File: src/rtl/key_entry_sequencer.sv
// key_entry_sequencer: debounces the four push-buttons and walks the user
// through entering operand A, operand B and an opcode from the switches,
// then offers the captured request downstream over a valid/ready handshake.
module key_entry_sequencer #(
    parameter int N               = 4,
    parameter int DEBOUNCE_CYCLES = 240_000
) (
    input  logic                clk,
    input  logic                rst_n,
    input  logic [N-1:0]        SW,
    input  logic [3:0]          KEY,
    output logic signed [N-1:0] a_out,
    output logic signed [N-1:0] b_out,
    output logic [3:0]          op_out,
    output logic                req_valid,
    input  logic                req_ready,
    output logic [1:0]          stage,
    output logic                has_prev,
    output logic [7:0]          req_count,
    output logic [3:0]          key_pulse
);

    localparam int CW = $clog2(DEBOUNCE_CYCLES);
    localparam logic [CW-1:0] CNT_LAST = CW'(DEBOUNCE_CYCLES - 1);

    typedef enum logic [3:0] {
        OP_ADD, OP_SUB, OP_MULT, OP_DIV, OP_MOD,
        OP_AND, OP_OR, OP_XOR, OP_LSHIFT, OP_RSHIFT
    } opcode_t;

    typedef enum logic [1:0] {
        GET_A  = 2'd0,
        GET_B  = 2'd1,
        SEL_OP = 2'd2,
        ISSUE  = 2'd3
    } state_t;

    logic [3:0]    sync1, sync2, level;
    logic [CW-1:0] cnt [4];

    state_t  state, state_next;
    opcode_t op_q;

    logic win_clear, win_commit, win_next, win_repeat;

    // Per-key synchronizer, stability counter and press-edge pulse.
    always_ff @(posedge clk) begin
        if (!rst_n) begin
            sync1     <= '1;
            sync2     <= '1;
            level     <= '1;
            key_pulse <= '0;
            for (int unsigned i = 0; i < 4; i++) begin
                cnt[i] <= '0;
            end
        end else begin
            sync1     <= KEY;
            sync2     <= sync1;
            key_pulse <= '0;
            for (int unsigned i = 0; i < 4; i++) begin
                if (sync2[i] != level[i]) begin
                    if (cnt[i] == CNT_LAST) begin
                        level[i]     <= sync2[i];
                        cnt[i]       <= '0;
                        key_pulse[i] <= ~sync2[i];
                    end else begin
                        cnt[i] <= cnt[i] + CW'(1);
                    end
                end else begin
                    cnt[i] <= '0;
                end
            end
        end
    end

    // Resolve simultaneous pulses: clear > commit > next > repeat.
    always_comb begin
        win_clear  = key_pulse[2];
        win_commit = key_pulse[0] & ~key_pulse[2];
        win_next   = key_pulse[1] & ~key_pulse[2] & ~key_pulse[0];
        win_repeat = key_pulse[3] & ~(|key_pulse[2:0]);
    end

    // State register.
    always_ff @(posedge clk) begin
        if (!rst_n) begin
            state <= GET_A;
        end else begin
            state <= state_next;
        end
    end

    // Next-state logic; ISSUE ignores every key and waits for the transfer.
    always_comb begin
        state_next = state;
        case (state)
            GET_A: begin
                if (win_clear)                   state_next = GET_A;
                else if (win_commit)             state_next = GET_B;
                else if (win_repeat && has_prev) state_next = ISSUE;
            end
            GET_B: begin
                if (win_clear)       state_next = GET_A;
                else if (win_commit) state_next = SEL_OP;
            end
            SEL_OP: begin
                if (win_clear)       state_next = GET_A;
                else if (win_commit) state_next = ISSUE;
            end
            ISSUE: begin
                if (req_ready) state_next = GET_A;
            end
            default: state_next = GET_A;
        endcase
    end

    // Captured operands, opcode selection and transfer bookkeeping.
    always_ff @(posedge clk) begin
        if (!rst_n) begin
            a_out     <= '0;
            b_out     <= '0;
            op_q      <= OP_ADD;
            req_count <= '0;
            has_prev  <= 1'b0;
        end else begin
            if (state == GET_A && win_commit) begin
                a_out <= SW;
            end
            if (state == GET_B && win_commit) begin
                b_out <= SW;
            end
            if (state == SEL_OP && win_next) begin
                op_q <= (op_q == OP_RSHIFT) ? OP_ADD : opcode_t'(op_q + 4'd1);
            end
            if (state == ISSUE && req_ready) begin
                req_count <= req_count + 8'd1;
                has_prev  <= 1'b1;
            end
        end
    end

    // Moore outputs.
    always_comb begin
        req_valid = (state == ISSUE);
        stage     = state;
        op_out    = op_q;
    end

endmodule

File: config.mk
export PLATFORM = ihp-sg13g2
export DESIGN_NAME = key_entry_sequencer
export DESIGN_NICKNAME = d
export VERILOG_FILES = /design/src/rtl/key_entry_sequencer.sv
export SDC_FILE = /design/constraint.sdc
export NUM_CORES = 1
export LEC_CHECK = 0
export ABC_CLOCK_PERIOD_IN_PS = 1250
export BUFFER_PORTS_ARGS = -buffer_cell sg13g2_buf_1
export CORE_UTILIZATION = 50
export DETAILED_ROUTE_END_ITERATION = 12
export PLACE_DENSITY = 0.7
export SETUP_SLACK_MARGIN = 0.02
export SYNTH_ARGS = -nofsm -noshare
export SYNTH_HDL_FRONTEND = slang
export SYNTH_SLANG_ARGS = --single-unit
export TNS_END_PERCENT = 1
File: constraint.sdc
create_clock -name clk -period 1.25 [get_ports clk]
set_input_delay 0.125 -clock clk [delete_from_list [all_inputs] [get_ports clk]]
set_output_delay 0.125 -clock clk [all_outputs]
set_load 0.02 [all_outputs]
==> impl_metrics.toml, run 1 <==
[synthesis]
synth_largest_area_cell = "dfrbpq_1"
synth_ff_type = "dfrbpq_1"
yosys.cell_types.count = 30
synth_seq_cells = 111
syn-cell-area_um2 = 10300
syn_area_per_cell_um2 = 17.8
synth-seq-area-share_pct = 52.6
synth_top_area_share_pct = 52.6
yosys_warnings = 1
synth.top_cells.by_area = "dfrbpq_1, xnor2_1, nor2_1"
netlist_instances = 582

[clocking]
cts_tree = "built"
cts_buffers = 17
clk_latency_ns = 0.30
cts.clk_slew.worst_paths_ns = 0.03
ctsLongestPathBuffers = 2
clock-root-buffer = "buf_8"
htree_levels = 4
cts.sinks = 111

[place]
place_inst = 730
numPortBuffers = 38
gp_congestion = 0.463
dp_hpwl_mm = 11.1

[global_route]
grt_pass1_wl_mm = 24.5
track_usage_pct = 6.51
grt_overflow = 0
antenna_found_initial = 0
grt_pass1_vias = 4225
grt_max_degree = 17

[sta]
drv_fanout = 1
tightest_slew_ns = 0.278
relSlewSlack_pct = 88.9
worst_hold_slack_ns = 0.00587
finalCriticalPeriod_ns = 1.16
fmax_mhz = 861
skew_ns = 0.00746
drv_slew = 0
fin_setup_tns_ns = 0
finalHoldViolCount = 0
setup_viol = 0
rsz0062_at_grt = "true"
min_period_over_period_pct = 93.0

[floorplan]
rows = 37
die_area_um2 = 32000
io_pins = 39
initial_core_util_pct = 51.5
tapCellCount = 0
core_area_um2 = 20100
die_h_um = 179
die_x_um = 179

[critical_path]
critPathKind = "flip-flop to flip-flop"
end_kind = "flip-flop"
worstPathArrival_ns = 1.33
critPathRequiredTime_ns = 1.42
critPathLaunchType = "flip-flop"
crit_path_max_fanout = 7

[drt]
vias = 4018
drcViolationCount = 0
ant_nets = 0
first_pass_iters = 4
drt-total-wl_mm = 14.6
avgViaCountPerCell = 5.31
drt_first_iter_violations = 175
wire_per_inst_um = 19.3

[pwr]
comb_power_share_pct = 1.3
power.leakage_nw = 547
ir_drop_mv = 25.6
swShare_pct = 13.4
power.switching_w = 0.00104
intPower_w = 0.00673
powerDensity_nw_per_um2 = 642
power_frac_seq_pct = 61.6
clkPwrFrac_pct = 37.1
power_w = 0.00777

[finish]
area_growth_pct = 17.1
layout.cells.non_filler = 757
nNetsFinal = 769
drive_gt1_share_pct = 5.28
n_antenna_cell = 0
most-common-layout-cells = "dfrbpq_1, tiehi, nor2_1, buf_1, xnor2_1"

[outcome]
violations = "fanout limit"
outcome = "finished, violations left"

[flow_run]
cap_violations = 0

[worst_hold_path]
hold_path_class = "input pin to flip-flop"
## through the flow
step                      worst slack (ns)  utilization, %  area, µm²
after floorplan                      0.227               -      11100
after global placement               0.116            55.9      11200
after detailed placement            0.0235            55.9      11200
after CTS                           0.0528            60.0      12100
after global routing               0.00400            60.3      12100
final                               0.0881            60.3      12100
## area by class of cell
| cell class | count | area [µm²] |
|---|---|---|
| Inverter | 31 | 169 |
| Multi-Input combinational cell | 398 | 4230 |
| Fill cell | 1070 | 7970 |
| Timing Repair Buffer | 88 | 704 |
| Tie cell | 111 | 806 |
| Clock inverter | 1 | 5.44 |
| Clock buffer | 17 | 749 |
| Sequential cell | 111 | 5440 |
## worst max-delay path, stage by stage (launching register included)
cell	delay [ns]
dfrbpq_1	0.21
nand4_1	0.18
buf_2	0.16
buf_1	0.12
nor4_2	0.17
xnor2_1	0.10
nor3_1	0.09
## cells by family (layout without fill, tap and decap cells)
kind of cell / count (synthesis) / count (layout) / share of synthesized area (%)
flops: 111 / 111 / 52.6
buf+inv: 72 / 137 / 6.49
compound gates: 27 / 27 / 2.60
other cells: 1 / 111 / 0.0702
mux: 9 / 9 / 1.58
xor+xnor: 76 / 76 / 10.7
simple gates: 286 / 286 / 26.0
## registers in the layout, summed over array words and instances (netlist names)
register and cells:
sync1 4, key_pulse 4, stage 2, level 4, b_out 4, has_prev 1, sync2 4, a_out 4
op_out 4, req_count 8, cnt 72
## cells in the mapped netlist, types with 8 or more instances
cell type / instances
buf_2: 8
nand2_1: 34
dfrbpq_1: 111
nor3_1: 40
a21oi_1: 14
nand2b_1: 26
nor2_1: 75
xnor2_1: 52
inv_1: 31
and2_1: 12
nand3_1: 25
nand4_1: 24
buf_8: 9
nor4_1: 17
mux2_1: 9
xor2_1: 24
nor4_2: 11
buf_1: 18
## metal layers
| metal | routed length [µm] | part of all wire [%] | vias to the layer above | GRT usage, % |
|---|---|---|---|---|
| Metal5 | 0 | 0 | - | 0 |
| Metal3 | 5660 | 39 | 35 | 9.71 |
| Metal2 | 8780 | 60 | 1720 | 17.1 |
| Metal1 | - | - | 2263 | - |
| Metal4 | 142 | 0.97 | 0 | 0 |
## repair_timing
| item | CTS | global route |
|---|---|---|
| hold buffers | 5 | 0 |
| resized for setup | 1 | 1 |
| hold endpoints to repair | 5 | 0 |
| setup buffers | 0 | 4 |
| endpoints found under the setup margin | 1 | 30 |
| pin swaps | 0 | 3 |
## final timing paths
check | from | endpoint | slack [ns] | cells after the start
worst max-delay path | cnt[1][2]$_SDFF_PP0_ | cnt[1][10]$_SDFF_PP0_ | 0.09 | 6
worst min-delay path | KEY[1] | sync1[1]$_SDFF_PN1_ | 0.006 | 2
worst max register to register | cnt[1][2]$_SDFF_PP0_ | cnt[1][10]$_SDFF_PP0_ | 0.09 | 6
worst min register to register | sync1[0]$_SDFF_PN1_ | sync2[0]$_SDFF_PN1_ | 0.26 | 1
## power by group through the flow
stage                      logic, W  clock network (W)  registers, W
after floorplan           0.0000820                  0       0.00483
after global placement    0.0000887                  0       0.00483
after detailed placement  0.0000894                  0       0.00483
after CTS                 0.0000990            0.00294       0.00479
after global routing       0.000120            0.00307       0.00478
final                      0.000104            0.00288       0.00479
Power figures use the tool's default switching activity.
==> run 2: changes to the inputs <==
--- a/config.mk
+++ b/config.mk
@@ -5,9 +5,10 @@
 export SDC_FILE = /design/constraint.sdc
 export NUM_CORES = 1
 export LEC_CHECK = 0
-export ABC_CLOCK_PERIOD_IN_PS = 1250
+export ABC_CLOCK_PERIOD_IN_PS = 1200
 export BUFFER_PORTS_ARGS = -buffer_cell sg13g2_buf_1
 export CORE_UTILIZATION = 50
+export CTS_CLUSTER_SIZE = 4
 export DETAILED_ROUTE_END_ITERATION = 12
 export PLACE_DENSITY = 0.7
 export SETUP_SLACK_MARGIN = 0.02
==> constraint.sdc (replaced) <==
create_clock -name clk -period 1.2 [get_ports clk]
set_input_delay 0.12 -clock clk [delete_from_list [all_inputs] [get_ports clk]]
set_output_delay 0.12 -clock clk [all_outputs]
set_load 0.02 [all_outputs]
==> impl_metrics.toml, run 2 (synthesis results as in run 1) <==
[outcome]
outcome = "finished, violations left"
violations = "fanout limit"

[critical_path]
critPathRequiredTime_ns = 1.36
crit_path_max_fanout = 7
cpMaxStageDelayCell = "dfrbpq_1"
critPathLaunchType = "flip-flop"
worstPathArrival_ns = 1.29
crit_family = "simple AND/OR/NAND/NOR gates"
crit_path_max_incr_delay_ns = 0.21
crit_chain = "and2_1 > nand4_1 > nor4_1 > buf_2 > buf_1 > nor3_1"
critPathKind = "flip-flop to flip-flop"
end_kind = "flip-flop"
critPathBufInv = 2

[sta]
rsz0062_at_grt = "true"
finalHoldViolCount = 0
fmax_mhz = 883
skew_ns = 0.0169
drv_slew = 0
relSlewSlack_pct = 89.9
drv_fanout = 1
min_period_over_period_pct = 94.4
tightest_slew_ns = 0.252
finalCriticalPeriod_ns = 1.13
layout_setup_ws_ns = 0.0676
setup_viol = 0

[global_route]
use_metal4_pct = 0.0141
grt_pass1_wl_mm = 24.0
grt_max_degree = 17
grt_pass1_vias = 4145
antenna_found_initial = 0
track_usage_pct = 6.27
grt_busiest_layer = "Metal2"
grt_use_metal3_pct = 9.24
grt_overflow = 0
use_metal2_pct = 16.6

[finish]
top_register = "cnt"
nNetsFinal = 777
area_growth_pct = 18.2
final_cell_area_um2 = 12200
most-common-layout-cells = "tiehi, dfrbpq_1, nor2_1, buf_1, xnor2_1"
largest_register_ffs = 72
n_antenna_cell = 0
final_util_pct = 60.9
top_regs = "cnt (72), req_count (8)"
layout.cells.non_filler = 765
drive_gt1_share_pct = 6.80
final_common_cell = "tiehi"

[place]
gp_congestion = 0.463
pre_cts_slack_ns = 0.0121
place_inst = 736
dpl-instance-area_um2 = 11300
dp_hpwl_mm = 10.9
numPortBuffers = 38

[pwr]
swShare_pct = 13.3
power.leakage_nw = 549
power.switching_w = 0.00108
power_w = 0.00809
intPower_w = 0.00702
clkPwrFrac_pct = 36.9
powerDensity_nw_per_um2 = 663
comb_power_share_pct = 1.5
ir_drop_mv = 15.6
power_frac_seq_pct = 61.6

[drt]
vias = 4179
drcViolationCount = 0
avgViaCountPerCell = 5.46
first_pass_iters = 4
wire_per_inst_um = 19.3
drt_first_iter_violations = 149
ant_nets = 0
drt-total-wl_mm = 14.8

[floorplan]
io_pins = 39
die_x_um = 179
die_area_um2 = 32000
core_area_um2 = 20100
rows = 37
die_h_um = 179
initial_core_util_pct = 51.5
tapCellCount = 0

[clocking]
htree_levels = 4
cts.clk_slew.worst_paths_ns = 0.03
clock-root-buffer = "buf_8"
cts_buffers = 17
clk_latency_ns = 0.30
ctsLongestPathBuffers = 2
cts_tree = "built"
cts.sinks = 111

[worst_hold_path]
hold_path_class = "input pin to flip-flop"

[flow_run]
cap_violations = 0
[run 2: power by group through the flow]
stage               registers [W]  logic (W)  clock network [W]
detailed placement        0.00503  0.0000947                  0
CTS                       0.00498   0.000107            0.00306
floorplan                 0.00503  0.0000854                  0
global placement          0.00503  0.0000927                  0
finish                    0.00499   0.000118            0.00299
global route              0.00498   0.000134            0.00319
[run 2: repair_timing]
item	4_1_cts	5_1_grt
hold endpoints to repair	6	2
resized for setup	0	17
hold buffers	6	2
setup buffers	2	1
pin swaps	1	8
setup endpoints to repair	1	47
[run 2: tightest hold or removal path, cell delays in order]
cell	delay (ns)
buf_1	0.09
nand2_1	0.06
nor2_1	0.04
[run 2: final timing paths]
| path | to | slack, ns | start | cells after the start |
|---|---|---|---|---|
| worst max-delay path | cnt[1][15]$_SDFF_PP0_ | 0.07 | cnt[1][15]$_SDFF_PP0_ | 6 |
| worst min-delay path | cnt[3][6]$_SDFF_PP0_ | 0.06 | rst_n | 3 |
| worst max register to register | cnt[1][15]$_SDFF_PP0_ | 0.07 | cnt[1][15]$_SDFF_PP0_ | 6 |
| worst min register to register | sync2[1]$_SDFF_PN1_ | 0.27 | sync1[1]$_SDFF_PN1_ | 1 |
[run 2: final cells by class]
| cell class | instances | area (µm²) |
|---|---|---|
| clock buffers | 17 | 749 |
| clock inverters | 1 | 5.44 |
| fillers | 1029 | 7850 |
| inverters | 31 | 169 |
| multi-input cells | 398 | 4250 |
| flip-flops and latches | 111 | 5450 |
| tie cells | 111 | 806 |
| repair buffers | 96 | 793 |
[run 2: layer usage]
layer | wire, µm | vias up
Metal1 | - | 2282
Metal2 | 8820 | 1849
Metal3 | 5770 | 48
Metal4 | 167 | 0
Metal5 | 0 | -
[run 2: through the flow]
stage | hold slack, ns | TNS (ns)
6_report | 0.0581 | 0
5_1_grt | 0.0707 | -0.0121
4_1_cts | 0.000951 | 0
3_5_place_dp | 0.261 | 0
3_3_place_gp | 0.256 | 0
2_1_floorplan | 0.217 | 0
==> run 3: changes to the inputs <==
--- a/config.mk
+++ b/config.mk
@@ -11,7 +11,7 @@
 export CTS_CLUSTER_SIZE = 4
 export DETAILED_ROUTE_END_ITERATION = 12
 export PLACE_DENSITY = 0.7
-export SETUP_SLACK_MARGIN = 0.02
+export SETUP_SLACK_MARGIN = 0.3
 export SYNTH_ARGS = -nofsm -noshare
 export SYNTH_HDL_FRONTEND = slang
 export SYNTH_SLANG_ARGS = --single-unit
==> impl_metrics.toml, run 3 (synthesis results as in run 1) <==
[finish]
top_register = "cnt"
top_regs = "cnt (72), req_count (8)"
area_growth_pct = 21.5
largest_register_ffs = 72
nNetsFinal = 800
final_common_cell = "tiehi"
final_util_pct = 62.6
fillers = 966
n_antenna_cell = 0
drive_gt1_share_pct = 11.5
regArea_um2 = 5480
most-common-layout-cells = "tiehi, dfrbpq_1, buf_1, nor2_1, xnor2_1"
multi_input_area_um2 = 4320

[clocking]
clock-root-buffer = "buf_8"
ctsLongestPathBuffers = 2
htree_levels = 4
cts.clk_slew.worst_paths_ns = 0.03
cts.sinks = 111
cts_buffers = 17
clk_latency_ns = 0.30
cts_tree = "built"

[critical_path]
critPathKind = "flip-flop to flip-flop"
critPathLaunchType = "flip-flop"
worstPathArrival_ns = 1.23
critPathRequiredTime_ns = 1.38
end_kind = "flip-flop"
crit_path_max_fanout = 5
rr_worst_depth = 5

[sta]
finalCriticalPeriod_ns = 1.05
drv_fanout = 1
min_period_over_period_pct = 87.4
rsz0062_at_grt = "true"
skew_ns = 0.0130
finalHoldViolCount = 0
fmax_mhz = 953
fin_setup_tns_ns = 0
setup_viol = 0
layout_setup_ws_ns = 0.151
drv_slew = 0
relSlewSlack_pct = 90.4
tightest_slew_ns = 0.242

[place]
gp_congestion = 0.468
dp_hpwl_mm = 11.2
numPortBuffers = 38
pre_cts_slack_ns = 0.0271

[outcome]
violations = "fanout limit"
outcome = "finished, violations left"

[floorplan]
initial_core_util_pct = 51.5
io_pins = 39
core_area_um2 = 20100
rows = 37
die_area_um2 = 32000
tapCellCount = 0
die_h_um = 179
die_x_um = 179

[pwr]
powerDensity_nw_per_um2 = 645
ir_drop_mv = 9.95
power_w = 0.00810
power.leakage_nw = 539

[global_route]
antenna_found_initial = 0
grt_max_degree = 17
track_usage_pct = 6.67
grt_overflow = 0
grt_pass1_wl_mm = 25.3
grt_pass1_vias = 4329

[worst_hold_path]
whs_path_depth = 2
hold_path_class = "input pin to flip-flop"

[drt]
drt-total-wl_mm = 15.2
drt_first_iter_violations = 233
drcViolationCount = 0
metal3WireLength_mm = 5.77
wl_metal2_mm = 9.02
wire_per_inst_um = 19.3
ant_nets = 0
first_pass_iters = 4
vias = 4191
wl_metal4_um = 382
avgViaCountPerCell = 5.32

[flow_run]
cap_violations = 0
==> run 3: changes by cell type in the layout (fill, tap and decap cells not counted), sizes merged <==
cell,delta
dlygate4sd3,-2
buf,+25
==> run 3: layer usage <==
metal / share of wire (%) / GRT usage [%] / vias to the layer above
Metal3: 38 / 9.50 / 76
Metal1: - / - / 2335
Metal5: 0 / 0 / -
Metal2: 59 / 18.0 / 1780
Metal4: 2.5 / 0.0704 / 0
==> run 3: power by group <==
| part | internal [W] | switching (W) |
|---|---|---|
| combinational | 0.0000389 | 0.0000797 |
| clock | 0.00200 | 0.000996 |
| sequential | 0.00498 | 0.00000579 |
| total | 0.00702 | 0.00108 |
==> run 3: what timing repair did <==
action	4_1_cts	5_1_grt
pin swaps	14	13
hold buffers	6	0
endpoints found under the setup margin	95	102
hold endpoints to repair	6	0
gates resized for setup	34	17
setup buffers	19	8
==> run 3: worst paths after layout <==
kind | startpoint | slack (ns) | endpoint
worst max-delay path | cnt[0][9]$_SDFF_PP0_ | 0.15 | cnt[0][14]$_SDFF_PP0_
worst min-delay path | KEY[1] | 0.01 | sync1[1]$_SDFF_PN1_
worst max register to register | cnt[0][9]$_SDFF_PP0_ | 0.15 | cnt[0][14]$_SDFF_PP0_
worst min register to register | sync1[1]$_SDFF_PN1_ | 0.27 | sync2[1]$_SDFF_PN1_
==> run 3: through the flow <==
stage          cell area [µm²]  hold WS [ns]  std cells
6_report                 12600        0.0138        788
5_1_grt                  12600        0.0139        788
4_1_cts                  12400       0.00310        780
3_5_place_dp             11300         0.263        737
3_3_place_gp             11300         0.257        737
2_1_floorplan            11100         0.217        692
==> run 3: cell type report <==
cell class | instances | share of cell area (%)
Inverter | 31 | 1.34
Sequential cell | 111 | 43.6
Multi-Input combinational cell | 398 | 34.4
Clock buffer | 17 | 5.96
Timing Repair Buffer | 119 | 8.23
Tie cell | 111 | 6.41
Clock inverter | 1 | 0.0433
==> run 3: worst max-delay path, stage by stage, from the launching register on <==
cell and delay [ns]:
dfrbpq_1 0.23, nand4_1 0.20, buf_1 0.15, nor4_1 0.18, xnor2_1 0.13, nor2_1 0.05
